==> src/rtl/mem_arbiter.sv <==
// mem_arbiter: arbitrates an instruction-fetch port and a data port onto one
// shared single-cycle memory, and routes each read response back to its owner.
//
// Handshake: a requester holds i_ireq/i_dreq high with its command; the
// command is accepted in any cycle where the matching o_igrant/o_dgrant is
// high (grants are combinational from the requests). At most one grant per
// cycle. A granted read returns exactly one cycle later, flagged by
// o_irvalid/o_drvalid, with data taken straight from i_mrdata.
//
// Ports:
//   i_clk, i_rstn                 clock, async active-low reset
//   i_ireq, i_iaddr               instruction fetch request (read-only)
//   o_igrant, o_irvalid, o_irdata instruction grant / response
//   i_dreq, i_dwe, i_daddr,
//   i_dwdata, i_dbe               data request (read or write)
//   o_dgrant, o_drvalid, o_drdata data grant / response
//   o_maddr, o_mwdata, o_mbe,
//   o_mren, o_mwen, i_mrdata      shared memory command / read data
//   o_dbg_state, o_dbg_streak     response-owner FSM state and streak counter
//                                 (state encoding: IDLE=0, INST=1, DATA=2)
module mem_arbiter #(
  parameter int ADDR_WIDTH = 32,
  parameter int DATA_WIDTH = 32,
  parameter int MAX_STREAK = 4,
  localparam int STREAK_W  = (MAX_STREAK < 1) ? 1 : $clog2(MAX_STREAK + 1)
) (
  input  logic                    i_clk,
  input  logic                    i_rstn,
  input  logic                    i_ireq,
  input  logic [ADDR_WIDTH-1:0]   i_iaddr,
  output logic                    o_igrant,
  output logic                    o_irvalid,
  output logic [DATA_WIDTH-1:0]   o_irdata,
  input  logic                    i_dreq,
  input  logic                    i_dwe,
  input  logic [ADDR_WIDTH-1:0]   i_daddr,
  input  logic [DATA_WIDTH-1:0]   i_dwdata,
  input  logic [DATA_WIDTH/8-1:0] i_dbe,
  output logic                    o_dgrant,
  output logic                    o_drvalid,
  output logic [DATA_WIDTH-1:0]   o_drdata,
  output logic [ADDR_WIDTH-1:0]   o_maddr,
  output logic [DATA_WIDTH-1:0]   o_mwdata,
  output logic [DATA_WIDTH/8-1:0] o_mbe,
  output logic                    o_mren,
  output logic                    o_mwen,
  input  logic [DATA_WIDTH-1:0]   i_mrdata,
  output logic [1:0]              o_dbg_state,
  output logic [STREAK_W-1:0]     o_dbg_streak
);

  typedef enum logic [1:0] {
    IDLE = 2'd0,
    INST = 2'd1,
    DATA = 2'd2
  } state_t;

  localparam logic [STREAK_W-1:0] STREAK_MAX = STREAK_W'(MAX_STREAK);

  state_t              state_q, state_d;
  logic [STREAK_W-1:0] streak_q, streak_d;
  logic                streak_full;

  // Data wins contention until it has starved a waiting fetch MAX_STREAK times.
  assign streak_full = (streak_q == STREAK_MAX);
  assign o_igrant    = i_ireq & (~i_dreq | streak_full);
  assign o_dgrant    = i_dreq & ~o_igrant;

  always_comb begin
    o_maddr  = '0;
    o_mwdata = '0;
    o_mbe    = '0;
    o_mren   = 1'b0;
    o_mwen   = 1'b0;
    if (o_igrant) begin
      o_maddr = i_iaddr;
      o_mbe   = '1;
      o_mren  = 1'b1;
    end else if (o_dgrant) begin
      o_maddr  = i_daddr;
      o_mwdata = i_dwdata;
      o_mbe    = i_dbe;
      o_mren   = ~i_dwe;
      o_mwen   = i_dwe;
    end
  end

  // The streak only measures starvation of a fetch that is actually waiting.
  always_comb begin
    streak_d = streak_q;
    if (!i_ireq || o_igrant) begin
      streak_d = '0;
    end else if (o_dgrant && !streak_full) begin
      streak_d = streak_q + 1'b1;
    end
  end

  // Writes complete in the grant cycle, so only reads leave a response owner.
  always_comb begin
    state_d = IDLE;
    if (o_igrant) begin
      state_d = INST;
    end else if (o_dgrant && !i_dwe) begin
      state_d = DATA;
    end
  end

  always_ff @(posedge i_clk or negedge i_rstn) begin
    if (!i_rstn) begin
      state_q  <= IDLE;
      streak_q <= '0;
    end else begin
      state_q  <= state_d;
      streak_q <= streak_d;
    end
  end

  // Decoded straight from the state register so reset clears them at once.
  assign o_irvalid    = (state_q == INST);
  assign o_drvalid    = (state_q == DATA);
  assign o_irdata     = o_irvalid ? i_mrdata : '0;
  assign o_drdata     = o_drvalid ? i_mrdata : '0;
  assign o_dbg_state  = state_q;
  assign o_dbg_streak = streak_q;

endmodule

==> config.mk <==
export PLATFORM = ihp-sg13g2
export DESIGN_NAME = mem_arbiter
export DESIGN_NICKNAME = d
export VERILOG_FILES = /design/src/rtl/mem_arbiter.sv
export SDC_FILE = /design/constraint.sdc
export NUM_CORES = 1
export LEC_CHECK = 0
export ABC_AREA = 1
export BUFFER_PORTS_ARGS = -buffer_cell sg13g2_buf_2
export CAP_MARGIN = 20
export CORE_UTILIZATION = 27
export DETAILED_ROUTE_END_ITERATION = 6
export GPL_TIMING_DRIVEN = 0
export PLACE_DENSITY_LB_ADDON = 0.3
export SLEW_MARGIN = 20
export SYNTH_ARGS = -nofsm -noshare
export SYNTH_HDL_FRONTEND = slang
export SYNTH_SLANG_ARGS = --single-unit
export TNS_END_PERCENT = 50
==> constraint.sdc <==
create_clock -name i_clk -period 0.8 [get_ports i_clk]
set_input_delay 0.08 -clock i_clk [delete_from_list [all_inputs] [get_ports i_clk]]
set_output_delay 0.08 -clock i_clk [all_outputs]
set_load 0.005 [all_outputs]
* Yosys cells after proc, flatten, opt, wreduce, memory -nomap -nowiden
Index checks and enable logic that the tools add are counted.
Word-level totals: bits of input ports 137, logic and storage cells 35, output and inout port bits 143, flip-flop bits (word level) 5
Cells by class: equal/unequal tests 3, mux-type cells 16, reductions and logical operators 7, add/sub/neg operators 1, bitwise gates (word level) 6
Operator list (number):
- $mux 32 | 6
- $mux 4 | 2
- $mux 3 | 2
- $mux 1 | 4
- $mux 2 | 2
- $add 3x1->3 const B | 1
- $eq 3x3->1 const B | 1
- $logic_not 1->1 | 3
- $not 1->1 | 3
- $and 1x1->1 | 2
- $eq 2x1->1 const B | 1
- $eq 2x2->1 const B | 1
- $logic_and 1x1->1 | 2
- $reduce_bool 2->1 | 1
- $logic_or 1x1->1 | 1
- $or 1x1->1 | 1

* Longest topological paths before layout
Gate-level depths: netlist (run 1).
depth in word-level cells 8, gate-level depth with buffers 6, depth with buffers taken out 5

* Worst setup path after synthesis (run 1)
No wires, ideal clock.
kind register to register, start reg streak_q[2] (netlist: o_dbg_streak[2]), end reg state_q[1] (netlist: o_dbg_state[1]), setup slack 43 ps, clock period less this slack 757 ps, arrival time 640 ps, library setup time 117 ps, path buffers 1, cell stages (with the launch flop) 7, data required time 683 ps, path through dfrbpq_1 > inv_1 > nor3_2 > a21oi_2 > inv_4 > buf_4 > nor2_1
Between the ends: word-level cells in the longest chain between the ends 8
RTL lines:
- start: declaration | RTL line 61 | logic [STREAK_W-1:0] streak_q, streak_d;
- start signal: assignment | RTL line 114 | streak_q <= streak_d;
- $eq 3x3->1 * | RTL line 65 | assign streak_full = (streak_q == STREAK_MAX);
- $or 1x1->1 * | RTL line 66 | assign o_igrant = i_ireq & (~i_dreq | streak_full);
- $and 1x1->1 * | RTL line 66
- $not 1->1 | RTL line 67 | assign o_dgrant = i_dreq & ~o_igrant;
- $and 1x1->1 | RTL line 67
- $logic_and 1x1->1 | RTL line 103 | end else if (o_dgrant && !i_dwe) begin
- $mux 2 | RTL line 103
- $mux 2 * | RTL line 101 | if (o_igrant) begin
- named net state_d[1] | RTL line 60 | state_t state_q, state_d;
- end signal: assignment | RTL line 113 | state_q <= state_d;
- end: declaration | RTL line 60
The timed path passes the listed nets; every way through them passes the cells marked *. A chain may end at the register's enable or synchronous reset.

* Final worst setup path (run 1)
start reg streak_q[2] (netlist: o_dbg_streak[2]), end out o_maddr[0]
Between the ends: word-level cells in the longest chain between the ends 7
RTL lines:
- $eq 3x3->1 * | RTL line 65
- $or 1x1->1 * | RTL line 66
- $and 1x1->1 * | RTL line 66
- $not 1->1 | RTL line 67
- $and 1x1->1 | RTL line 67
- $mux 32 | RTL line 79 | end else if (o_dgrant) begin
- $mux 32 * | RTL line 75 | if (o_igrant) begin
- end: declaration | RTL line 42 | output logic [ADDR_WIDTH-1:0] o_maddr,
Every way passes the cells marked *; elsewhere a longest branch is shown, timed or not.

==> impl_metrics.env, run 1 <==
export IMPL_outcome="complete, but fails checks"
export IMPL_violations="negative setup slack"
export IMPL_slew_headroom_pct=94.06
export IMPL_clk_path_buf_depth=2
export IMPL_viasPerCell=4.569
export IMPL_syn_nets=418
export IMPL_cp_start_kind="flip-flop"
export IMPL_grt_first_pass_wirelength_um=20780
export IMPL_final_max_slew_violation_count=0
export IMPL_cpMaxStageDelayCell="dfrbpq_2"
export IMPL_min_period_over_period_pct=135.1
export IMPL_diodes=0
export IMPL_vias=2833
export IMPL_die_y_um=129.0
export IMPL_power_leakage_uw=0.2025
export IMPL_yosys_warnings=1
export IMPL_ys_seq_elements=5
export IMPL_critical_path_required_ns=0.72
export IMPL_wl_per_cell_um=24.66
export IMPL_io_buffer_count=278
export IMPL_die_x_um=129.0
export IMPL_finalInstanceArea_um2=6539
export IMPL_vdd_drop_max_mv=3.859
export IMPL_netlist_area_um2=2384
export IMPL_synth_flop_cell="dfrbpq_1"
export IMPL_grt_total_usage_pct=11.40
export IMPL_whs_endpoint="o_dbg_state[1]"
export IMPL_p_per_area_nw_per_um2=267.1
export IMPL_cp_top_family="buffers and inverters"
export IMPL_overflow=0
export IMPL_synth_seq_area_share_pct=10.27
export IMPL_worstSetupPathType="flip-flop to output pin"
export IMPL_fmax_mhz=925.5
export IMPL_final_cell_mix="buf_2 (294), nand2_2 (48), nor2_2 (42)"
export IMPL_crit_arrival_ns=1.00
export IMPL_drc=0
export IMPL_max_cap_viol_count=0
export IMPL_grt_pass1_vias=2850
export IMPL_min_path_cells=2
export IMPL_clock_latency_ns=0.16
export IMPL_end_kind="output pin"
export IMPL_antenna_found_initial=0
export IMPL_fill_cells=391
export IMPL_finalCoreUtilization_pct=77.01
export IMPL_first_pass_iters=4
export IMPL_setup_viol=135
export IMPL_cts_root_buf="buf_4"
export IMPL_coreArea_um2=8491
export IMPL_fin_ws_ns=-0.2805
export IMPL_crit_fanout=8
export IMPL_synth_cell_type_count=17
export IMPL_synth_area_per_cell_um2=8.484
export IMPL_regToRegEndpoint="o_dbg_streak[2]"
export IMPL_r2r_slack_ns=-0.23
export IMPL_layout_drive_gt1_share_pct=69.84
export IMPL_nets=758
export IMPL_crit_buf_inv=5
export IMPL_hp_start="i_dwe"
export IMPL_finalHoldViolations=0
export IMPL_start_util_pct=28.08
export IMPL_slowest_delay_ns=0.19
export IMPL_total_power_uw=1747
export IMPL_cts_clk_slew_worst_paths_ns=0.03
export IMPL_gp_congestion=0.5954
export IMPL_final_common_cell="buf_2"
export IMPL_detail_route_antenna_nets=0
export IMPL_fanout_violations=0
export IMPL_drtIter0Drc=166
export IMPL_area_growth_pct=174.3
export IMPL_cts_made_buffers=3
export IMPL_rsz0062_at_grt="true"
export IMPL_setup_tns_ns=-22.48
export IMPL_path_cells="inv_2, nor3_2, a21oi_2, buf_8, buf_8, buf_16, nand2_2, nand2_2, buf_2"
export IMPL_r2r_cells=11
export IMPL_clkSinkCount=5
export IMPL_tightest_slew_ns=0.1489
export IMPL_regToRegStartpoint="o_dbg_streak[2]"
export IMPL_taps=0
export IMPL_dpl_hpwl_um=12230
export IMPL_placed_area_um2=5037
export IMPL_clock_skew_ns=0.002168
export IMPL_row_count=24
export IMPL_grt_max_degree=9
export IMPL_dieArea_um2=16630
export IMPL_holdCritPathClass="input pin to flip-flop"
export IMPL_holdBufCountCts=0
export IMPL_period_needed_ns=1.080
export IMPL_htree_levels=1
export IMPL_syn_instance_count=281
export IMPL_routed_wirelength_um=15290
export IMPL_pin_count=280
export IMPL_cts_tree="built"
## flip-flops by register name, summed over array words and instances (netlist names)
name,cells
o_dbg_state,2
o_dbg_streak,3
## worst reg2reg max path: cells and delay by family, from the launching register on
kind,cells,stage delay [ns]
and+or+nand+nor,1,0.05
DFF,1,0.19
buffers and inverters,9,0.57
xor gates and xnor gates,1,0.09
## final cells by class
type / instances / area [um2] / area share, %
sequential: 5 / 254.0 / 3.885
clock inverter: 1 / 5.443 / 0.08324
clock buffer: 3 / 43.55 / 0.6659
timing repair buffer: 335 / 3504 / 53.58
buffer: 19 / 428.2 / 6.548
inverter: 44 / 263.1 / 4.023
multi-input combinational: 213 / 2041 / 31.22
## cell usage after synthesis, types with 2 or more instances
cell type / count / area share, %
nor2b_1: 33 / 13
buf_1: 9 / 2.7
inv_1: 43 / 9.8
dfrbpq_1: 5 / 10
nand3_1: 33 / 13
nor2_1: 69 / 21
o21ai_1: 5 / 1.9
buf_8: 2 / 2.0
buf_2: 7 / 2.7
nand2_1: 68 / 21
## how the worst max path moves through the flow
stage / slack (ns) / to / startpoint / cells after the start
2_1_floorplan: 0.04 / o_dbg_state[1] / o_dbg_streak[2] / 6
6_report: -0.28 / o_maddr[0] / o_dbg_streak[2] / 9
4_1_cts: -0.27 / o_maddr[30] / o_dbg_streak[2] / 9
3_3_place_gp: -0.12 / o_mwdata[28] / o_dbg_streak[2] / 7
3_5_place_dp: -0.29 / o_mwdata[28] / o_dbg_streak[2] / 8
5_1_grt: -0.34 / o_maddr[28] / o_dbg_streak[2] / 9
## cell families (layout without fill, tap and decap cells)
family                 after synthesis  in the layout  synth area share [%]
buffers and inverters               63            402                 18.26
AO/OA/AOI/OAI                        6              6                 2.511
AND/OR/NAND/NOR                    206            206                 68.34
flip-flops                           5              5                 10.27
XOR/XNOR                             1              1                0.6088
## what timing repair did
action	4_1_cts	5_1_grt
pin swaps	8	4
endpoints found under the hold margin	0	0
setup endpoints to repair	134	141
gates resized for setup	155	40
setup buffers	38	8
## per-stage QoR
stage	hold WS, ns	worst slack (ns)	instances
after floorplan	0.1359	0.04289	281
after global placement	0.2147	-0.1222	559
after detailed placement	0.2203	-0.2947	577
after CTS	0.05397	-0.2741	619
after global routing	0.06403	-0.3431	620
final	0.05508	-0.2805	620
## power breakdown
group / switching, uW / internal [uW] / total, uW
Combinational: 481 / 701 / 1180
Sequential: 6.52 / 352 / 359
Clock: 65.0 / 140 / 205
Total: 553 / 1190 / 1750
## layer usage
metal,up-vias,share of wire [%],global-route usage [%],wire length (um)
Metal5,-,0,0,0
Metal4,0,2.2,0.1724,340
Metal3,57,45,18.09,6866
Metal2,1260,53,28.58,8085
Metal1,1516,-,-,-
(Power assumes the default switching activity.)
==> inputs of run 2 (changes only) <==
--- a/config.mk
+++ b/config.mk
@@ -8,6 +8,7 @@
 export ABC_AREA = 1
 export BUFFER_PORTS_ARGS = -buffer_cell sg13g2_buf_2
 export CAP_MARGIN = 20
+export CORE_MARGIN = 20
 export CORE_UTILIZATION = 27
 export DETAILED_ROUTE_END_ITERATION = 6
 export GPL_TIMING_DRIVEN = 0
==> run 2 against run 1 <==
  * The run still ends with negative setup slack unresolved
  * Sequential share of layout area is 0.21 points higher
  * Maximum frequency is 0.97% higher
  * Core utilization is 4.4 points lower
  * Highest routed layer unchanged
==> impl_metrics.env, run 2 (synthesis gave the netlist of run 1 again) <==
export IMPL_nets=751
export IMPL_diodes=0
export IMPL_dpl_hpwl_um=13040
export IMPL_grt_max_degree=9
export IMPL_io_buffer_count=278
export IMPL_cts_tree="built"
export IMPL_register_area_um2=252.2
export IMPL_top_usage_layer="Metal2"
export IMPL_period_needed_ns=1.070
export IMPL_grt_total_usage_pct=11.18
export IMPL_r2r_slack_ns=-0.03
export IMPL_drtIter0Drc=146
export IMPL_pin_count=280
export IMPL_cts_root_buf="buf_4"
export IMPL_p_per_area_nw_per_um2=270.6
export IMPL_worstSetupPathType="flip-flop to output pin"
export IMPL_dieArea_um2=17950
export IMPL_first_pass_iters=4
export IMPL_overflow=0
export IMPL_wl_per_cell_um=26.24
export IMPL_min_period_over_period_pct=133.8
export IMPL_end_kind="output pin"
export IMPL_outcome="complete, but fails checks"
export IMPL_area_growth_pct=158.6
export IMPL_critical_path_required_ns=0.72
export IMPL_rsz0062_at_grt="true"
export IMPL_antenna_found_initial=0
export IMPL_final_cell_mix="buf_2 (297), nand2_1 (43), inv_1 (41)"
export IMPL_fin_ws_ns=-0.2701
export IMPL_tightest_slew_ns=0.1749
export IMPL_viasPerCell=4.622
export IMPL_routed_wirelength_um=16090
export IMPL_holdBufCountCts=0
export IMPL_power_leakage_uw=0.2094
export IMPL_die_x_um=134.0
export IMPL_gp_congestion=0.6344
export IMPL_die_y_um=134.0
export IMPL_holdCritPathClass="input pin to flip-flop"
export IMPL_finalHoldViolations=0
export IMPL_max_cap_viol_count=0
export IMPL_clock_latency_ns=0.15
export IMPL_clock_skew_ns=0.0002069
export IMPL_slew_headroom_pct=93.02
export IMPL_coreArea_um2=8491
export IMPL_fmax_mhz=934.5
export IMPL_layout_drive_gt1_share_pct=68.03
export IMPL_crit_fanout=6
export IMPL_cts_clk_slew_worst_paths_ns=0.03
export IMPL_use_metal2_pct=28.87
export IMPL_violations="negative setup slack"
export IMPL_row_count=24
export IMPL_fill_cells=443
export IMPL_setup_viol=136
export IMPL_vdd_drop_max_mv=3.361
export IMPL_htree_levels=1
export IMPL_grtUsagemetal4_pct=0
export IMPL_crit_arrival_ns=0.99
export IMPL_grt_pass1_vias=2666
export IMPL_grtUsagemetal3_pct=17.32
export IMPL_largest_register_ffs=3
export IMPL_detail_route_antenna_nets=0
export IMPL_vias=2833
export IMPL_fanout_violations=0
export IMPL_taps=0
export IMPL_start_util_pct=28.08
export IMPL_hold_ws_ns=0.05776
export IMPL_cp_start_kind="flip-flop"
export IMPL_drc=0
export IMPL_multi_input_area_um2=1990
export IMPL_finalCoreUtilization_pct=72.61
export IMPL_final_max_slew_violation_count=0
export IMPL_clk_path_buf_depth=2
export IMPL_clkSinkCount=5
export IMPL_cts_made_buffers=3
export IMPL_grt_first_pass_wirelength_um=21170
export IMPL_final_common_cell="buf_2"
run 2: cell types whose count changed in the layout (fill, tap and decap cells not counted), sizes merged:
cell,previous run,this run
buf,357,350
run 2: repair_timing:
item | CTS | global route
resized for setup | 134 | 28
hold endpoints to repair | 0 | 0
endpoints found under the setup margin | 134 | 141
setup buffers | 34 | 9
pin swaps | 6 | 17
run 2: power by group:
group	switching, uW	internal [uW]	total (uW)
sequential	5.79	351	357
combinational	465	647	1110
clock	58.8	140	199
total	530	1140	1670
run 2: cell type report:
| class | count | share of cell area, % |
|---|---|---|
| inverter | 44 | 4.061 |
| clock inverter | 1 | 0.08829 |
| buffer | 19 | 4.709 |
| clock buffer | 3 | 0.7063 |
| timing repair buffer | 328 | 54.06 |
| multi-input combinational | 213 | 32.28 |
| sequential | 5 | 4.091 |
run 2: worst max-delay path, stage by stage, from the launching register on:
cell      delay [ns]
dfrbpq_2        0.20
inv_2           0.04
nor3_2          0.08
a21oi_2         0.13
buf_2           0.12
buf_2           0.09
nand2_2         0.04
nand2_2         0.05
buf_2           0.08
run 2: metrics by stage:
| stage | total power [uW] | TNS [ns] | instance area, um2 | std cells | setup WS [ns] |
|---|---|---|---|---|---|
| final | 1668 | -23.60 | 6165 | 613 | -0.2701 |
| after global routing | 1757 | -30.40 | 6165 | 613 | -0.3349 |
| after CTS | 1607 | -25.19 | 6044 | 615 | -0.2935 |
| after detailed placement | 1200 | -16.38 | 5037 | 577 | -0.2799 |
| after global placement | 1161 | -5.300 | 4906 | 559 | -0.1077 |
| after floorplan | 645.0 | 0 | 2384 | 281 | 0.04289 |
run 2: final timing paths:
kind                                 start              end  cells past startpoint
hold reg to reg            o_dbg_streak[0]  o_dbg_streak[0]                      2
setup reg to reg           o_dbg_streak[2]   o_dbg_state[1]                      7
hold / removal                       i_dwe   o_dbg_state[1]                      2
setup / recovery           o_dbg_streak[2]      o_maddr[15]                      8
max in group asynchronous           i_rstn  o_dbg_streak[0]                      1
min in group asynchronous           i_rstn   o_dbg_state[0]                      1
run 2: routing by layer:
| metal | share of wire, % | routed length [um] |
|---|---|---|
| Metal2 | 54 | 8687 |
| Metal3 | 45 | 7164 |
| Metal4 | 1.4 | 233 |
| Metal5 | 0 | 0 |
==> inputs of run 3 (changes only) <==
--- a/config.mk
+++ b/config.mk
@@ -5,11 +5,10 @@
 export SDC_FILE = /design/constraint.sdc
 export NUM_CORES = 1
 export LEC_CHECK = 0
-export ABC_AREA = 1
 export BUFFER_PORTS_ARGS = -buffer_cell sg13g2_buf_2
 export CAP_MARGIN = 20
 export CORE_MARGIN = 20
-export CORE_UTILIZATION = 27
+export CORE_UTILIZATION = 28
 export DETAILED_ROUTE_END_ITERATION = 6
 export GPL_TIMING_DRIVEN = 0
 export PLACE_DENSITY_LB_ADDON = 0.3
==> run 3 against run 2 <==
  * The run still ends with negative setup slack unresolved
  * Synthesized cell count shrank 14%
  * Routed wire length is 10% lower
  * Critical path type unchanged
  * Critical path depth is the same
  * Global-route usage down 1.4 points
  * Critical endpoint is now o_maddr[9]
  * Final cell count shrank 10%
  * Combinational power about the same
  * First-iteration DRC count shrank 29%
  * Maximum frequency shrank 2.3%
  * Count of clock-buffer cells in the layout unchanged
==> impl_metrics.env, run 3 <==
export IMPL_holdCritPathClass="input pin to flip-flop"
export IMPL_r2r_slack_ns=0.01
export IMPL_grt_first_pass_wirelength_um=19250
export IMPL_clkSinkCount=5
export IMPL_pin_count=280
export IMPL_worstSetupPathType="flip-flop to output pin"
export IMPL_synth_area_leaders="and2_1 (33%), o21ai_1 (11%), buf_16 (10%), dfrbpq_1 (9.4%), nand2_2 (8.7%)"
export IMPL_layoutNonFillerInstCount=549
export IMPL_synth_seq_area_share_pct=9.368
export IMPL_layout_drive_gt1_share_pct=64.12
export IMPL_whs_endpoint="o_dbg_state[1]"
export IMPL_yosys_warnings=1
export IMPL_min_path_cells=2
export IMPL_synth_flop_cell="dfrbpq_1"
export IMPL_final_cell_mix="buf_2 (285), and2_1 (96), inv_1 (34)"
export IMPL_synth_simple_gate_area_share_pct=49.90
export IMPL_detail_route_antenna_nets=0
export IMPL_critical_path_required_ns=0.72
export IMPL_yosysTopAreaCell="and2_1"
export IMPL_outcome="complete, but fails checks"
export IMPL_start_util_pct=30.02
export IMPL_fin_ws_ns=-0.2956
export IMPL_taps=0
export IMPL_clock_latency_ns=0.15
export IMPL_cts_clk_slew_worst_paths_ns=0.03
export IMPL_routed_wirelength_um=14480
export IMPL_period_needed_ns=1.096
export IMPL_finalInstanceArea_um2=5902
export IMPL_first_pass_iters=4
export IMPL_clock_skew_ns=0.0001956
export IMPL_dp_cells=536
export IMPL_slew_headroom_pct=95.47
export IMPL_grt_total_usage_pct=9.776
export IMPL_synth_most_common_cell="and2_1"
export IMPL_crit_fanout=8
export IMPL_drc=0
export IMPL_clk_path_buf_depth=2
export IMPL_synthXorXnorAreaFrac_pct=1.110
export IMPL_coreArea_um2=8709
export IMPL_violations="negative setup slack"
export IMPL_final_max_slew_violation_count=0
export IMPL_cpMaxStageDelayCell="dfrbpq_2"
export IMPL_yosysTopAreaCellShare_pct=33.31
export IMPL_vdd_drop_max_mv=6.732
export IMPL_netlist_top_cells_count="and2_1 (96), inv_1 (33), o21ai_1 (32)"
export IMPL_antenna_found_initial=0
export IMPL_synth_compound_area_share_pct=14.43
export IMPL_placed_area_um2=5262
export IMPL_cp_start_kind="flip-flop"
export IMPL_syn_instance_count=241
export IMPL_nets=687
export IMPL_gp_congestion=0.6583
export IMPL_power_leakage_uw=0.2439
export IMPL_rsz0062_at_grt="true"
export IMPL_path_common_cell="buf_16"
export IMPL_setup_viol=137
export IMPL_overflow=0
export IMPL_max_cap_viol_count=0
export IMPL_grt_pass1_vias=2445
export IMPL_place_ws_ns=-0.3908
export IMPL_end_kind="output pin"
export IMPL_cts_made_buffers=3
export IMPL_finalHoldViolations=0
export IMPL_dpl_hpwl_um=13170
export IMPL_final_common_cell="buf_2"
export IMPL_viasPerCell=4.393
export IMPL_fanout_violations=0
export IMPL_largest_register_ffs=3
export IMPL_tightest_slew_ns=0.1136
export IMPL_regToRegStartpoint="o_dbg_streak[2]"
export IMPL_io_buffer_count=279
export IMPL_grt_max_degree=9
export IMPL_syn_nets=378
export IMPL_diodes=0
export IMPL_synth_mux_area_fraction_pct=0
export IMPL_area_growth_pct=125.7
export IMPL_die_x_um=136.6
export IMPL_drtIter0Drc=103
export IMPL_fmax_mhz=912.7
export IMPL_hold_ws_ns=0.04651
export IMPL_wl_per_cell_um=26.38
export IMPL_synth_cell_type_count=21
export IMPL_cts_tree="built"
export IMPL_htree_levels=1
export IMPL_vias=2412
export IMPL_die_y_um=136.6
export IMPL_path_cells="nor2b_2, a21o_2, buf_8, buf_16, buf_16, nand2_2, o21ai_1, buf_2"
export IMPL_r2r_cells=7
export IMPL_regToRegEndpoint="o_dbg_state[1]"
export IMPL_slowest_delay_ns=0.18
export IMPL_ys_seq_elements=5
export IMPL_synth_comb_area_leader="simple AND/OR/NAND/NOR gates"
export IMPL_netlist_area_um2=2615
export IMPL_min_period_over_period_pct=137.0
export IMPL_hp_start="i_dwe"
export IMPL_synth_area_per_cell_um2=10.85
export IMPL_row_count=24
export IMPL_cts_root_buf="buf_4"
export IMPL_p_per_area_nw_per_um2=277.1
export IMPL_dieArea_um2=18670
export IMPL_crit_arrival_ns=1.02
[run 3: cell types whose count changed after synthesis, moves of 7 or more]
| cell | change |
|---|---|
| and2_1 | +96 |
| nor2_1 | -66 |
| nand2_1 | -53 |
| nand3_1 | -33 |
| nor2b_1 | -30 |
| o21ai_1 | +27 |
| nand2_2 | +20 |
| inv_1 | -10 |
| buf_1 | -7 |
[run 3: worst max-delay path by stage]
stage	cells after the start	slack [ns]	to	from
floorplan	7	0.01	o_mwdata[22]	o_dbg_streak[2]
global placement	6	-0.13	o_maddr[22]	o_dbg_streak[2]
detailed placement	8	-0.39	o_maddr[18]	o_dbg_streak[2]
CTS	8	-0.30	o_maddr[13]	o_dbg_streak[2]
global route	8	-0.37	o_maddr[16]	o_dbg_streak[2]
finish	8	-0.30	o_maddr[9]	o_dbg_streak[2]
[run 3: worst max-delay path, delay by kind of cell (launching register included)]
kind / cells / cell delay (ns)
buffers and inverters: 4 / 0.33
DFF: 1 / 0.18
and+or+nand+nor: 2 / 0.17
AOI/OAI and AO/OA: 2 / 0.18
[run 3: cells by family after synthesis]
| logic type | count (synthesis) |
|---|---|
| flip-flops | 5 |
| buffers and inverters | 53 |
| AND/OR/NAND/NOR | 142 |
| XOR/XNOR | 2 |
| AO/OA/AOI/OAI | 39 |
[run 3: metrics by stage]
stage               setup TNS, ns  util [%]  power, uW
finish                     -28.73     67.77       1635
global route               -37.94     67.77       1726
CTS                        -30.41     67.44       1635
detailed placement         -25.53     60.42       1288
global placement           -7.154     59.08       1252
floorplan                       0         -      715.7
[run 3: layout make-up]
cell class | count | area, um2
repair buffers | 304 | 3143
fillers | 458 | 2807
multi-input cells | 183 | 1725
plain buffers | 19 | 518.9
flip-flops and latches | 5 | 252.2
inverters | 34 | 214.1
clock buffers | 3 | 43.55
clock inverters | 1 | 5.443
[run 3: power by group]
part	internal, uW	switching, uW
Clock	140	61.9
Sequential	352	4.67
Combinational	673	404
Total	1160	470
[run 3: routing by layer]
metal	vias up	routed length, um	share of wire [%]	GRT usage (%)
Metal4	0	123	0.85	0
Metal3	33	7825	54	18.26
Metal1	1341	-	-	-
Metal2	1038	6534	45	21.06
Metal5	-	0	0	0
[run 3: timing repair]
item                                    in CTS  in global routing
setup buffers                                7                  2
pin swaps                                   63                  3
resized for setup                           65                  4
hold buffers                                 0                  0
endpoints found under the setup margin     140                140
